File: src/rtl/avl_mem_master.sv
// ---------------------------------------------------------------------------
// avl_mem_master
//   The CPU's single Avalon-MM master port. Arbitrates between the
//   instruction-fetch port (i_*) and the data load/store port (d_*), data
//   first, and issues one Avalon read or write per request. Misaligned or
//   illegal requests are answered with an error ack and never reach the bus.
//
// Ports
//   clk, rst              clock, synchronous active-high reset
//   i_req/i_addr          fetch request (held until i_ack) and byte address
//   i_rdata/i_ack/i_err   fetched word, one-cycle completion pulse, error
//   d_req/d_we/d_addr     data request, 1=store, byte address
//   d_size/d_signed       00 byte, 01 half, 10 word, 11 illegal; sign-extend
//   d_wdata               right-justified store data
//   d_rdata/d_ack/d_err   load result, one-cycle completion pulse, error
//   avm_*                 Avalon-MM master signals
//
// Parameter
//   WAIT_TIMEOUT          consecutive waitrequest-high bus cycles before the
//                         transaction aborts with an error; 0 disables it
// ---------------------------------------------------------------------------
module avl_mem_master #(
  parameter int unsigned WAIT_TIMEOUT = 0
) (
  input  logic        clk,
  input  logic        rst,
  input  logic        i_req,
  input  logic [31:0] i_addr,
  output logic [31:0] i_rdata,
  output logic        i_ack,
  output logic        i_err,
  input  logic        d_req,
  input  logic        d_we,
  input  logic [31:0] d_addr,
  input  logic [1:0]  d_size,
  input  logic        d_signed,
  input  logic [31:0] d_wdata,
  output logic [31:0] d_rdata,
  output logic        d_ack,
  output logic        d_err,
  output logic [31:0] avm_address,
  output logic [3:0]  avm_byteenable,
  output logic [31:0] avm_writedata,
  output logic        avm_read,
  output logic        avm_write,
  input  logic [31:0] avm_readdata,
  input  logic        avm_waitrequest
);

  typedef enum logic [2:0] {IDLE, BUS_I, BUS_D, ACK_I, ACK_D} state_t;

  localparam logic [31:0] TO_LAST = (WAIT_TIMEOUT == 0) ? 32'd0 : 32'(WAIT_TIMEOUT - 1);

  state_t      state, state_n;
  logic [1:0]  lane, lane_n;        // byte offset of the access within the word
  logic [1:0]  size, size_n;        // fetches are recorded as word accesses
  logic        sgn, sgn_n;
  logic [31:0] wait_cnt, wait_cnt_n;

  logic [31:0] i_rdata_n, d_rdata_n, avm_address_n, avm_writedata_n;
  logic [3:0]  avm_byteenable_n;
  logic        i_ack_n, i_err_n, d_ack_n, d_err_n, avm_read_n, avm_write_n;
  logic        d_bad;

  // Right-align the addressed lane, then extend byte/half results.
  function automatic logic [31:0] fmt_load(input logic [31:0] raw, input logic [1:0] off,
                                           input logic [1:0] sz, input logic sg);
    logic [31:0] sh;
    sh = raw >> {off, 3'b000};
    case (sz)
      2'b00:   return {{24{sg & sh[7]}}, sh[7:0]};
      2'b01:   return {{16{sg & sh[15]}}, sh[15:0]};
      default: return raw;
    endcase
  endfunction

  assign d_bad = (d_size == 2'b11) || (d_size == 2'b01 && d_addr[0]) ||
                 (d_size == 2'b10 && d_addr[1:0] != 2'b00);

  // NOTE: every variable gets its default first so no path through the
  // case can leave one unassigned and infer a latch.
  always_comb begin
    state_n          = state;
    lane_n           = lane;
    size_n           = size;
    sgn_n            = sgn;
    wait_cnt_n       = wait_cnt;
    i_rdata_n        = i_rdata;
    d_rdata_n        = d_rdata;
    i_ack_n          = 1'b0;
    i_err_n          = 1'b0;
    d_ack_n          = 1'b0;
    d_err_n          = 1'b0;
    avm_address_n    = avm_address;
    avm_byteenable_n = avm_byteenable;
    avm_writedata_n  = avm_writedata;
    avm_read_n       = avm_read;
    avm_write_n      = avm_write;

    case (state)
      IDLE: begin
        wait_cnt_n = '0;
        if (d_req) begin
          if (d_bad) begin
            d_ack_n   = 1'b1;
            d_err_n   = 1'b1;
            d_rdata_n = '0;
            state_n   = ACK_D;
          end else begin
            avm_address_n = {d_addr[31:2], 2'b00};
            case (d_size)
              2'b00: begin
                avm_byteenable_n = 4'b0001 << d_addr[1:0];
                avm_writedata_n  = {4{d_wdata[7:0]}};
              end
              2'b01: begin
                avm_byteenable_n = 4'b0011 << {d_addr[1], 1'b0};
                avm_writedata_n  = {2{d_wdata[15:0]}};
              end
              default: begin
                avm_byteenable_n = 4'b1111;
                avm_writedata_n  = d_wdata;
              end
            endcase
            avm_read_n  = ~d_we;
            avm_write_n = d_we;
            lane_n      = d_addr[1:0];
            size_n      = d_size;
            sgn_n       = d_signed;
            state_n     = BUS_D;
          end
        end else if (i_req) begin
          if (i_addr[1:0] != 2'b00) begin
            i_ack_n   = 1'b1;
            i_err_n   = 1'b1;
            i_rdata_n = '0;
            state_n   = ACK_I;
          end else begin
            avm_address_n    = i_addr;
            avm_byteenable_n = 4'b1111;
            avm_writedata_n  = '0;
            avm_read_n       = 1'b1;
            avm_write_n      = 1'b0;
            lane_n           = 2'b00;
            size_n           = 2'b10;
            sgn_n            = 1'b0;
            state_n          = BUS_I;
          end
        end
      end

      BUS_I, BUS_D: begin
        if (!avm_waitrequest) begin
          avm_read_n  = 1'b0;
          avm_write_n = 1'b0;
          if (state == BUS_I) begin
            i_ack_n   = 1'b1;
            i_rdata_n = avm_readdata;
            state_n   = ACK_I;
          end else begin
            d_ack_n   = 1'b1;
            d_rdata_n = avm_write ? 32'd0 : fmt_load(avm_readdata, lane, size, sgn);
            state_n   = ACK_D;
          end
        end else if (WAIT_TIMEOUT != 0 && wait_cnt == TO_LAST) begin
          avm_read_n  = 1'b0;
          avm_write_n = 1'b0;
          if (state == BUS_I) begin
            i_ack_n   = 1'b1;
            i_err_n   = 1'b1;
            i_rdata_n = '0;
            state_n   = ACK_I;
          end else begin
            d_ack_n   = 1'b1;
            d_err_n   = 1'b1;
            d_rdata_n = '0;
            state_n   = ACK_D;
          end
        end else begin
          wait_cnt_n = wait_cnt + 32'd1;
        end
      end

      // The ack pulse ends here; the next request is sampled back in IDLE.
      default: state_n = IDLE;
    endcase
  end

  // NOTE: sequential state is updated with non-blocking assignments so every
  // register samples the pre-edge values regardless of statement order.
  always_ff @(posedge clk) begin
    if (rst) begin
      state          <= IDLE;
      lane           <= '0;
      size           <= '0;
      sgn            <= 1'b0;
      wait_cnt       <= '0;
      i_rdata        <= '0;
      i_ack          <= 1'b0;
      i_err          <= 1'b0;
      d_rdata        <= '0;
      d_ack          <= 1'b0;
      d_err          <= 1'b0;
      avm_address    <= '0;
      avm_byteenable <= '0;
      avm_writedata  <= '0;
      avm_read       <= 1'b0;
      avm_write      <= 1'b0;
    end else begin
      state          <= state_n;
      lane           <= lane_n;
      size           <= size_n;
      sgn            <= sgn_n;
      wait_cnt       <= wait_cnt_n;
      i_rdata        <= i_rdata_n;
      i_ack          <= i_ack_n;
      i_err          <= i_err_n;
      d_rdata        <= d_rdata_n;
      d_ack          <= d_ack_n;
      d_err          <= d_err_n;
      avm_address    <= avm_address_n;
      avm_byteenable <= avm_byteenable_n;
      avm_writedata  <= avm_writedata_n;
      avm_read       <= avm_read_n;
      avm_write      <= avm_write_n;
    end
  end

endmodule

File: config.mk
export PLATFORM = asap7
export DESIGN_NAME = avl_mem_master
export DESIGN_NICKNAME = d
export VERILOG_FILES = /design/src/rtl/avl_mem_master.sv
export SDC_FILE = /design/constraint.sdc
export NUM_CORES = 1
export LEC_CHECK = 0
export ABC_CLOCK_PERIOD_IN_PS = 760
export BUFFER_PORTS_ARGS = -buffer_cell BUFx4_ASAP7_75t_R
export CORE_MARGIN = 3
export CORE_UTILIZATION = 57
export CORNER = TC
export CTS_CLUSTER_DIAMETER = 50
export CTS_CLUSTER_SIZE = 10
export DETAILED_ROUTE_END_ITERATION = 12
export PLACE_DENSITY = 0.88
export SYNTH_ARGS = -nofsm -noshare
export SYNTH_HDL_FRONTEND = slang
export SYNTH_SLANG_ARGS = --single-unit
File: constraint.sdc
# times in ps, capacitances in fF
create_clock -name clk -period 760 [get_ports clk]
set_input_delay 76 -clock clk [delete_from_list [all_inputs] [get_ports clk]]
set_output_delay 76 -clock clk [all_outputs]
set_load 5 [all_outputs]
==> results of run 1 <==
==> kinds of logic after synthesis <==
| group | Yosys count |
|---|---|
| flops | 146 |
| compound gates | 289 |
| simple gates | 222 |
| buf+inv | 256 |
| xor+xnor | 1 |
==> how the worst min path moves through the flow <==
stage,depth (start not counted),slack (ps),endpoint,start
6_report,2,19,i_err,i_req
5_1_grt,2,15,i_err,i_req
4_1_cts,2,17,d_rdata[7],rst
3_5_place_dp,1,52,d_rdata[0],d_rdata[0]
3_3_place_gp,1,52,d_rdata[13],d_rdata[13]
2_1_floorplan,1,50,d_rdata[10],d_rdata[10]
==> cell type report <==
cell class                      instances  area [um2]  share of cell area [%]
Tap cell                              100        2.92                    2.05
Multi-Input combinational cell        512        54.9                    38.6
Timing Repair Buffer                  278        28.3                    19.9
Inverter                              184        8.06                    5.68
Sequential cell                       146        42.6                    30.0
Clock inverter                          5       0.423                   0.298
Clock buffer                           27        4.90                    3.45
==> cell usage after synthesis <==
| master | number | area (um2) |
|---|---|---|
| BUFx4f | 1 | 0.117 |
| AOI21x1 | 2 | 0.233 |
| OR4x1 | 1 | 0.102 |
| BUFx6f | 3 | 0.437 |
| BUFx3 | 8 | 0.700 |
| NAND2x1 | 20 | 1.75 |
| AO21x1 | 82 | 7.17 |
| DFFHQNx1 | 146 | 42.6 |
| XOR2x2 | 1 | 0.160 |
| AO211x2 | 1 | 0.233 |
| OA211x2 | 47 | 5.48 |
| AO221x1 | 5 | 0.729 |
| OAI22x1 | 39 | 5.69 |
| NAND2x2 | 1 | 0.146 |
| NOR2x1 | 40 | 3.50 |
| AO22x1 | 7 | 0.919 |
| AND3x4 | 1 | 0.204 |
| OR5x1 | 1 | 0.117 |
| AND2x2 | 67 | 5.86 |
| OAI21x1 | 10 | 1.17 |
| AND4x1 | 2 | 0.204 |
| AOI211x1 | 18 | 3.15 |
| OR3x1 | 11 | 0.962 |
| OA21x2 | 34 | 3.47 |
| BUFx12f | 1 | 0.262 |
| AND3x1 | 40 | 3.50 |
| INVx1 | 184 | 8.05 |
| BUFx2 | 59 | 4.30 |
| AO32x1 | 29 | 3.38 |
| NAND3x1 | 1 | 0.160 |
| OA31x2 | 8 | 1.75 |
| NOR3x1 | 2 | 0.321 |
| AOI221x1 | 7 | 1.43 |
| OR2x2 | 35 | 3.06 |
==> power by group <==
group	switching [mW]	internal, mW	leakage (nW)
Combinational	0.208	0.158	102
Clock	0.0903	0.132	7.60
Sequential	0.0260	0.294	32.3
==> metal layers <==
layer	global-route usage (%)	routed length, um	vias to the layer above
M6	0	0	0
M7	0	0	-
M4	8.10	609	185
M5	5.69	302	0
M1	-	-	3502
M3	16.1	1340	685
M2	16.9	967	4565
==> registers in the layout (all words and copies together), names as in the netlist <==
register and flops:
i_rdata 32, i_ack 1, avm_write 1, d_err 1, size 2, lane 2, avm_writedata 32, avm_address 32
d_rdata 32, avm_read 1, d_ack 1, i_err 1, avm_byteenable 4, sgn 1, state 3
==> per-stage QoR <==
| stage | hold WS [ps] | instance area (um2) | worst slack (ps) | cells |
|---|---|---|---|---|
| 4_1_cts | 17.3 | 142 | 301 | 1252 |
| 6_report | 19.5 | 142 | 289 | 1252 |
| 3_5_place_dp | 52.3 | 137 | 282 | 1220 |
| 5_1_grt | 15.3 | 142 | 274 | 1252 |
| 3_3_place_gp | 51.7 | 137 | 285 | 1220 |
| 2_1_floorplan | 50.5 | 111 | 473 | 914 |
==> results.toml, run 1 <==
[status]
status = "finished clean"

[worst_setup_path]
r2r-start = "lane[1]"
reg2reg_depth = 5
r2r_end = "d_rdata[31]"
crit_type = "register to register"
slowest_delay_ps = 131
cp_slowest_cell = "DFFHQNx1"
worstPathCellList = "INVx1 -> OA211x2 -> NOR3x1 -> AOI211x1 -> OAI22x1"
path_max_fanout = 19
critPathLaunch = "lane[1]"
path_buf_inv = 1
cp-endpoint = "d_rdata[31]"
cp-end-kind = "register"
crit_family = "compound AO/OA/AOI/OAI gates"
required_ps = 822
critical_path_arrival_ps = 533
r2r_slack_ps = 289
start_kind = "register"
crit_cells = 5

[timing]
slew_violations = 0
grt_setup_unrepaired = "no"
skew_ps = 6.17
min_period_ps = 471
final.setup.tns_ps = 0
fin_crit_sh_pct = 62.0
clock.fmax_mhz = 2120
worstMarginPinSlew_ps = 250
hold_viol = 0
setup_violations = 0
slew_headroom_pct = 21.9

[finish]
synthToLayoutAreaGrowth_pct = 27.6
drive_gt1_share_pct = 44.0
layout_common_cells = "BUFx4 (275), INVx1 (183), DFFHQNx1 (146)"
final_common_cell = "BUFx4"
antennaDiodeCount = 0
fin_util_pct = 75.5
fillCellCount = 908
nets = 1276

[yosys]
synth_area_um2 = 111
synthSimpleGateAreaFrac_pct = 17.9
ys_ff_latch = 146
synth.yosys.seq_area_share_pct = 38.3
syn_nets = 1051
synthDistinctLibCells = 34
synth_xor_area_share_pct = 0.144
synth_comb_area_leader = "compound AO/OA/AOI/OAI gates"
yosysWarnings = 1
avgSynthCellArea_um2 = 0.122
postSynthCellCount = 914
synth-adder-area-share_pct = 0
synth_compound_area_share_pct = 31.3

[grt]
grt.overflow.total = 0
track_usage_pct = 9.38
grt_max_degree = 64
grt_first_pass_wirelength_mm = 4.73
grt_pass1_vias = 8300

[clocking]
clock_latency_ps = 85
cts_root_buf = "BUFx4"
path_clk_slew_ps = 15
h-tree-depth = 4
ctsResizeCount = 0
cts_hold_buf = 0
cts_setup_buffers = 0
cts_tree = "done"
cts_buffer_depth = 2
cts_sinks = 146
cts_buffers = 17

[route]
wl_mm = 3.22
routed_via_density = 7.14
vias = 8937
post_drt_wl_per_cell_um = 2.57
ant_nets = 0
remaining_drc_errors = 0
drt_pass1_iterations = 4
drtIter0Drc = 311

[die]
ios = 275
die_h_um = 20.0
initial_core_util_pct = 59.2
die_w_um = 20.0
dieArea_um2 = 399
core_area_um2 = 188
fp-row-count = 50

[placement]
gp_congestion = 0.561
port-buffer-count = 274
dp_hpwl_mm = 2.55

[min_path]
hold_path_class = "input port to register"

[power_and_ir_drop]
power_density_mw_per_mm2 = 6390
power_leakage_nw = 142
total_power_mw = 0.908
vdd_drop_max_mv = 2.84

[job]
cap_violations = 0
No activity file was read; power rests on OpenSTA's default activity.
==> inputs of run 2 (changes only) <==
==> config.mk (replaced) <==
export PLATFORM = asap7
export DESIGN_NAME = avl_mem_master
export DESIGN_NICKNAME = d
export VERILOG_FILES = /design/src/rtl/avl_mem_master.sv
export SDC_FILE = /design/constraint.sdc
export NUM_CORES = 1
export LEC_CHECK = 0
export ABC_CLOCK_PERIOD_IN_PS = 483
export BUFFER_PORTS_ARGS = -buffer_cell BUFx4_ASAP7_75t_R
export CORE_MARGIN = 3
export CORE_UTILIZATION = 53
export CORNER = TC
export CTS_CLUSTER_DIAMETER = 50
export CTS_CLUSTER_SIZE = 10
export DETAILED_ROUTE_END_ITERATION = 12
export PLACE_DENSITY = 0.83
export SYNTH_ARGS = -nofsm -noshare
export SYNTH_HDL_FRONTEND = slang
export SYNTH_SLANG_ARGS = --single-unit
==> constraint.sdc (replaced) <==
# times in ps, capacitances in fF
create_clock -name clk -period 483 [get_ports clk]
set_input_delay 48.3 -clock clk [delete_from_list [all_inputs] [get_ports clk]]
set_output_delay 48.3 -clock clk [all_outputs]
set_load 5 [all_outputs]
==> results.toml, run 2 (same netlist as run 1, synthesis figures left out) <==
[timing]
slew_violations = 0
fin_crit_sh_pct = 78.7
hold_viol = 0
clock.fmax_mhz = 2630
min_period_ps = 380
slew_headroom_pct = 33.1
worstMarginPinSlew_ps = 214
grt_setup_unrepaired = "no"
setup_violations = 0
skew_ps = 4.79
final.setup.tns_ps = 0

[power_and_ir_drop]
power_leakage_nw = 145
power_density_mw_per_mm2 = 10000
total_power_mw = 1.45
vdd_drop_max_mv = 4.26

[finish]
antennaDiodeCount = 0
layout_common_cells = "BUFx4 (275), INVx1 (183), DFFHQNx1 (146)"
final_cells = 1281
regArea_um2 = 42.6
drive_gt1_share_pct = 45.2
final_area_um2 = 144
synthToLayoutAreaGrowth_pct = 29.8
fillCellCount = 1088
nets = 1301
multiInputGateArea_um2 = 54.9
final_common_cell = "BUFx4"

[grt]
grt_max_degree = 66
track_usage_pct = 9.12
m4_usage_pct = 7.64
grt.overflow.total = 0
grt_first_pass_wirelength_mm = 4.75
grt_pass1_vias = 8477
top_usage_layer = "M2"
m3_usage_pct = 15.5
m2_usage_pct = 17.5

[placement]
placed_cells = 1229
port-buffer-count = 274
dp_hpwl_mm = 2.58
place_area_um2 = 137
gp_congestion = 0.555

[worst_setup_path]
cp-end-kind = "register"
crit_family = "compound AO/OA/AOI/OAI gates"
path_buf_inv = 2
required_ps = 545
path_max_fanout = 19
crit_type = "register to register"
worstPathCellList = "BUFx3 -> INVx1 -> OA211x2 -> NOR3x1 -> AOI211x1 -> OAI22x1"
start_kind = "register"
cp_slowest_cell = "NOR3x1"
slowest_delay_ps = 80
critical_path_arrival_ps = 442

[clocking]
cts_tree = "done"
cts_hold_buf = 15
cts_root_buf = "BUFx4"
cts_buffer_depth = 2
cts_buffers = 17
ctsResizeCount = 0
cts_setup_buffers = 0
h-tree-depth = 4
clock_latency_ps = 83
cts_sinks = 146
path_clk_slew_ps = 15

[die]
die_w_um = 20.5
fp-row-count = 52
ios = 275
dieArea_um2 = 420
initial_core_util_pct = 55.0
core_area_um2 = 202
die_h_um = 20.5

[route]
wl_mm = 3.25
routed_via_density = 7.05
vias = 9028
remaining_drc_errors = 0
drtIter0Drc = 259
ant_nets = 0
drt_pass1_iterations = 4
post_drt_wl_per_cell_um = 2.54

[status]
status = "finished clean"

[min_path]
hold_path_class = "input port to register"

[job]
cap_violations = 0
-- run 2: final timing paths --
kind                                        from           to  slack, ps  cells past startpoint
worst max-delay path                     lane[1]  d_rdata[25]        103                      6
worst min-delay path            avm_readdata[21]  d_rdata[21]          4                      3
worst max register to register           lane[1]  d_rdata[25]        103                      6
worst min register to register        d_rdata[4]   d_rdata[4]         52                      1
-- run 2: where the power goes --
group	internal (mW)	switching (mW)	total [mW]	leakage [nW]
sequential	0.463	0.0377	0.500	32.3
clock	0.217	0.150	0.367	8.15
combinational	0.252	0.331	0.583	104
total	0.932	0.518	1.45	145
-- run 2: per-stage QoR --
stage | util (%) | setup slack, ps | hold WS (ps)
final | 71.3 | 103 | 3.55
after global routing | 71.3 | 88.6 | 0.0985
after CTS | 71.2 | 107 | 0.276
after detailed placement | 67.8 | 118 | 52.2
after global placement | 67.8 | 124 | 51.8
after floorplan | - | 209 | 50.4
-- run 2: worst register-to-register path, stage by stage (launching register included) --
cell      delay [ps]
DFFHQNx1          50
BUFx3             42
INVx1             53
OA211x2           67
NOR3x1            80
AOI211x1          44
OAI22x1           23
-- run 2: cell type report --
cell class                 instances  share of cell area [%]
sequential                       146                    29.5
timing repair buffer             303                    21.0
tap                              104                    2.10
clock inverter                     9                   0.525
multi-input combinational        512                    38.0
clock buffer                      23                    3.35
inverter                         184                    5.58
-- run 2: per-layer routing --
metal	wire length (um)	part of all wire, %
M4	600	18
M6	0	0
M2	1050	32
M3	1310	40
M7	0	0
M5	290	8.9
==> inputs of run 3 (changes only) <==
==> config.mk (replaced) <==
export PLATFORM = asap7
export DESIGN_NAME = avl_mem_master
export DESIGN_NICKNAME = d
export VERILOG_FILES = /design/src/rtl/avl_mem_master.sv
export SDC_FILE = /design/constraint.sdc
export NUM_CORES = 1
export LEC_CHECK = 0
export ABC_CLOCK_PERIOD_IN_PS = 347
export BUFFER_PORTS_ARGS = -buffer_cell BUFx4_ASAP7_75t_R
export CORE_MARGIN = 3
export CORE_UTILIZATION = 48
export CORNER = TC
export CTS_CLUSTER_DIAMETER = 50
export CTS_CLUSTER_SIZE = 10
export DETAILED_ROUTE_END_ITERATION = 12
export PLACE_DENSITY = 0.79
export SYNTH_ARGS = -nofsm -noshare
export SYNTH_HDL_FRONTEND = slang
export SYNTH_SLANG_ARGS = --single-unit
==> constraint.sdc (replaced) <==
# times in ps, capacitances in fF
create_clock -name clk -period 347 [get_ports clk]
set_input_delay 34.7 -clock clk [delete_from_list [all_inputs] [get_ports clk]]
set_output_delay 34.7 -clock clk [all_outputs]
set_load 5 [all_outputs]
==> results.toml, run 3 (same netlist as run 1, synthesis figures left out) <==
[power_and_ir_drop]
power_density_mw_per_mm2 = 13700
vdd_drop_max_mv = 6.41
power_leakage_nw = 152

[clocking]
cts_buffer_depth = 2
h-tree-depth = 4
cts_setup_buffers = 0
cts_buffers = 17
clock_latency_ps = 83
cts_tree = "done"
ctsResizeCount = 0
cts_root_buf = "BUFx4"
cts_sinks = 146
path_clk_slew_ps = 18

[finish]
synthToLayoutAreaGrowth_pct = 35.3
multiInputGateArea_um2 = 54.9
layout_common_cells = "BUFx4 (275), INVx1 (183), DFFHQNx1 (146)"
drive_gt1_share_pct = 48.3
fillCellCount = 1126
final_common_cell = "BUFx4"
antennaDiodeCount = 0
regArea_um2 = 42.6
nets = 1372
final_area_um2 = 151

[status]
status = "finished clean"

[placement]
post-place-ws_ps = 37.0
gp_congestion = 0.546
port-buffer-count = 274
dp_hpwl_mm = 2.64
place_area_um2 = 139

[timing]
fin_crit_sh_pct = 93.9
hold_viol = 0
slew_violations = 0
fin_ws_ps = 21.0
final.setup.tns_ps = 0
min_period_ps = 326
setup_violations = 0
grt_setup_unrepaired = "no"
slew_headroom_pct = 50.2
skew_ps = 4.24
worstMarginPinSlew_ps = 159
clock.fmax_mhz = 3070

[worst_setup_path]
cp-end-kind = "register"
slowest_delay_ps = 84
crit_family = "simple AND/OR/NAND/NOR gates"
crit_type = "register to register"
critical_path_arrival_ps = 402
start_kind = "register"
cp_slowest_cell = "DFFHQNx1"
required_ps = 423
path_buf_inv = 1
path_max_fanout = 65
worstPathCellList = "NAND2x1 -> NOR2x1 -> AO32x2 -> BUFx10 -> AND3x1 -> OA21x2"

[route]
post_drt_wl_per_cell_um = 2.52
routed_via_density = 6.81
drtIter0Drc = 209
drt_pass1_iterations = 4
ant_nets = 0
remaining_drc_errors = 0
vias = 9243
wl_mm = 3.42

[die]
die_h_um = 21.2
fp-row-count = 55
initial_core_util_pct = 49.4
die_w_um = 21.2
core_area_um2 = 225
ios = 275
dieArea_um2 = 451

[grt]
grt_max_degree = 66
grt_first_pass_wirelength_mm = 5.05
grt.overflow.total = 0
grt_pass1_vias = 8800
track_usage_pct = 8.86

[job]
cap_violations = 0

[min_path]
hold_path_class = "input port to register"
run 3: cell types whose count changed in the layout (fill, tap and decap cells not counted), moves of 2 or more:
| cell | before | now |
|---|---|---|
| BUFx2 | 21 | 79 |
| BUFx3 | 8 | 16 |
| BUFx6f | 1 | 5 |
| INVx3 | 6 | 3 |
| INVx6 | 1 | 3 |
run 3: per-stage QoR:
step / util [%] / total power, mW / hold WS (ps) / std cells
final: 66.8 / 2.07 / 4.50 / 1357
after global routing: 66.8 / 2.13 / 0.416 / 1357
after CTS: 66.8 / 2.08 / 1.28 / 1356
after detailed placement: 61.7 / 1.54 / 52.3 / 1248
after global placement: 61.7 / 1.54 / 51.6 / 1248
after floorplan: - / 1.33 / 36.8 / 914
run 3: final cells by class:
| class | instances | area share, % |
|---|---|---|
| clock buffers | 24 | 3.45 |
| clock inverters | 7 | 0.445 |
| well taps | 110 | 2.13 |
| flip-flops and latches | 146 | 28.3 |
| repair buffers | 374 | 23.9 |
| inverters | 184 | 5.36 |
| multi-input cells | 512 | 36.4 |
run 3: power by group:
| group | leakage (nW) | internal [mW] | switching [mW] |
|---|---|---|---|
| clock | 8.65 | 0.324 | 0.208 |
| sequential | 32.3 | 0.644 | 0.0459 |
| combinational | 111 | 0.372 | 0.477 |
| total | 152 | 1.34 | 0.730 |
run 3: path summary, 6_finish.rpt:
| check | startpoint | depth (start not counted) | slack [ps] | end |
|---|---|---|---|---|
| worst max-delay path | state[1] | 6 | 21 | i_rdata[14] |
| worst min-delay path | avm_readdata[20] | 4 | 5 | d_rdata[20] |
| worst max register to register | state[1] | 6 | 21 | i_rdata[14] |
| worst min register to register | d_rdata[2] | 1 | 52 | d_rdata[2] |
run 3: metal layers:
layer / GRT usage (%) / wire length [um] / vias to the layer above
M4: 7.97 / 632 / 172
M1: - / - / 3693
M7: 0 / 0 / -
M6: 0 / 0 / 6
M2: 16.2 / 1070 / 4742
M5: 4.71 / 287 / 8
M3: 15.3 / 1430 / 622
run 3: worst min-delay path, cell delays in order:
cell,delay [ps]
BUFx2,15
BUFx4,26
AOI211x1,16
OAI22x1,10
run 3: what timing repair did:
item | in CTS | in global routing
hold buffers | 77 | 1
endpoints found under the setup margin | 0 | 0
hold endpoints to repair | 107 | 1
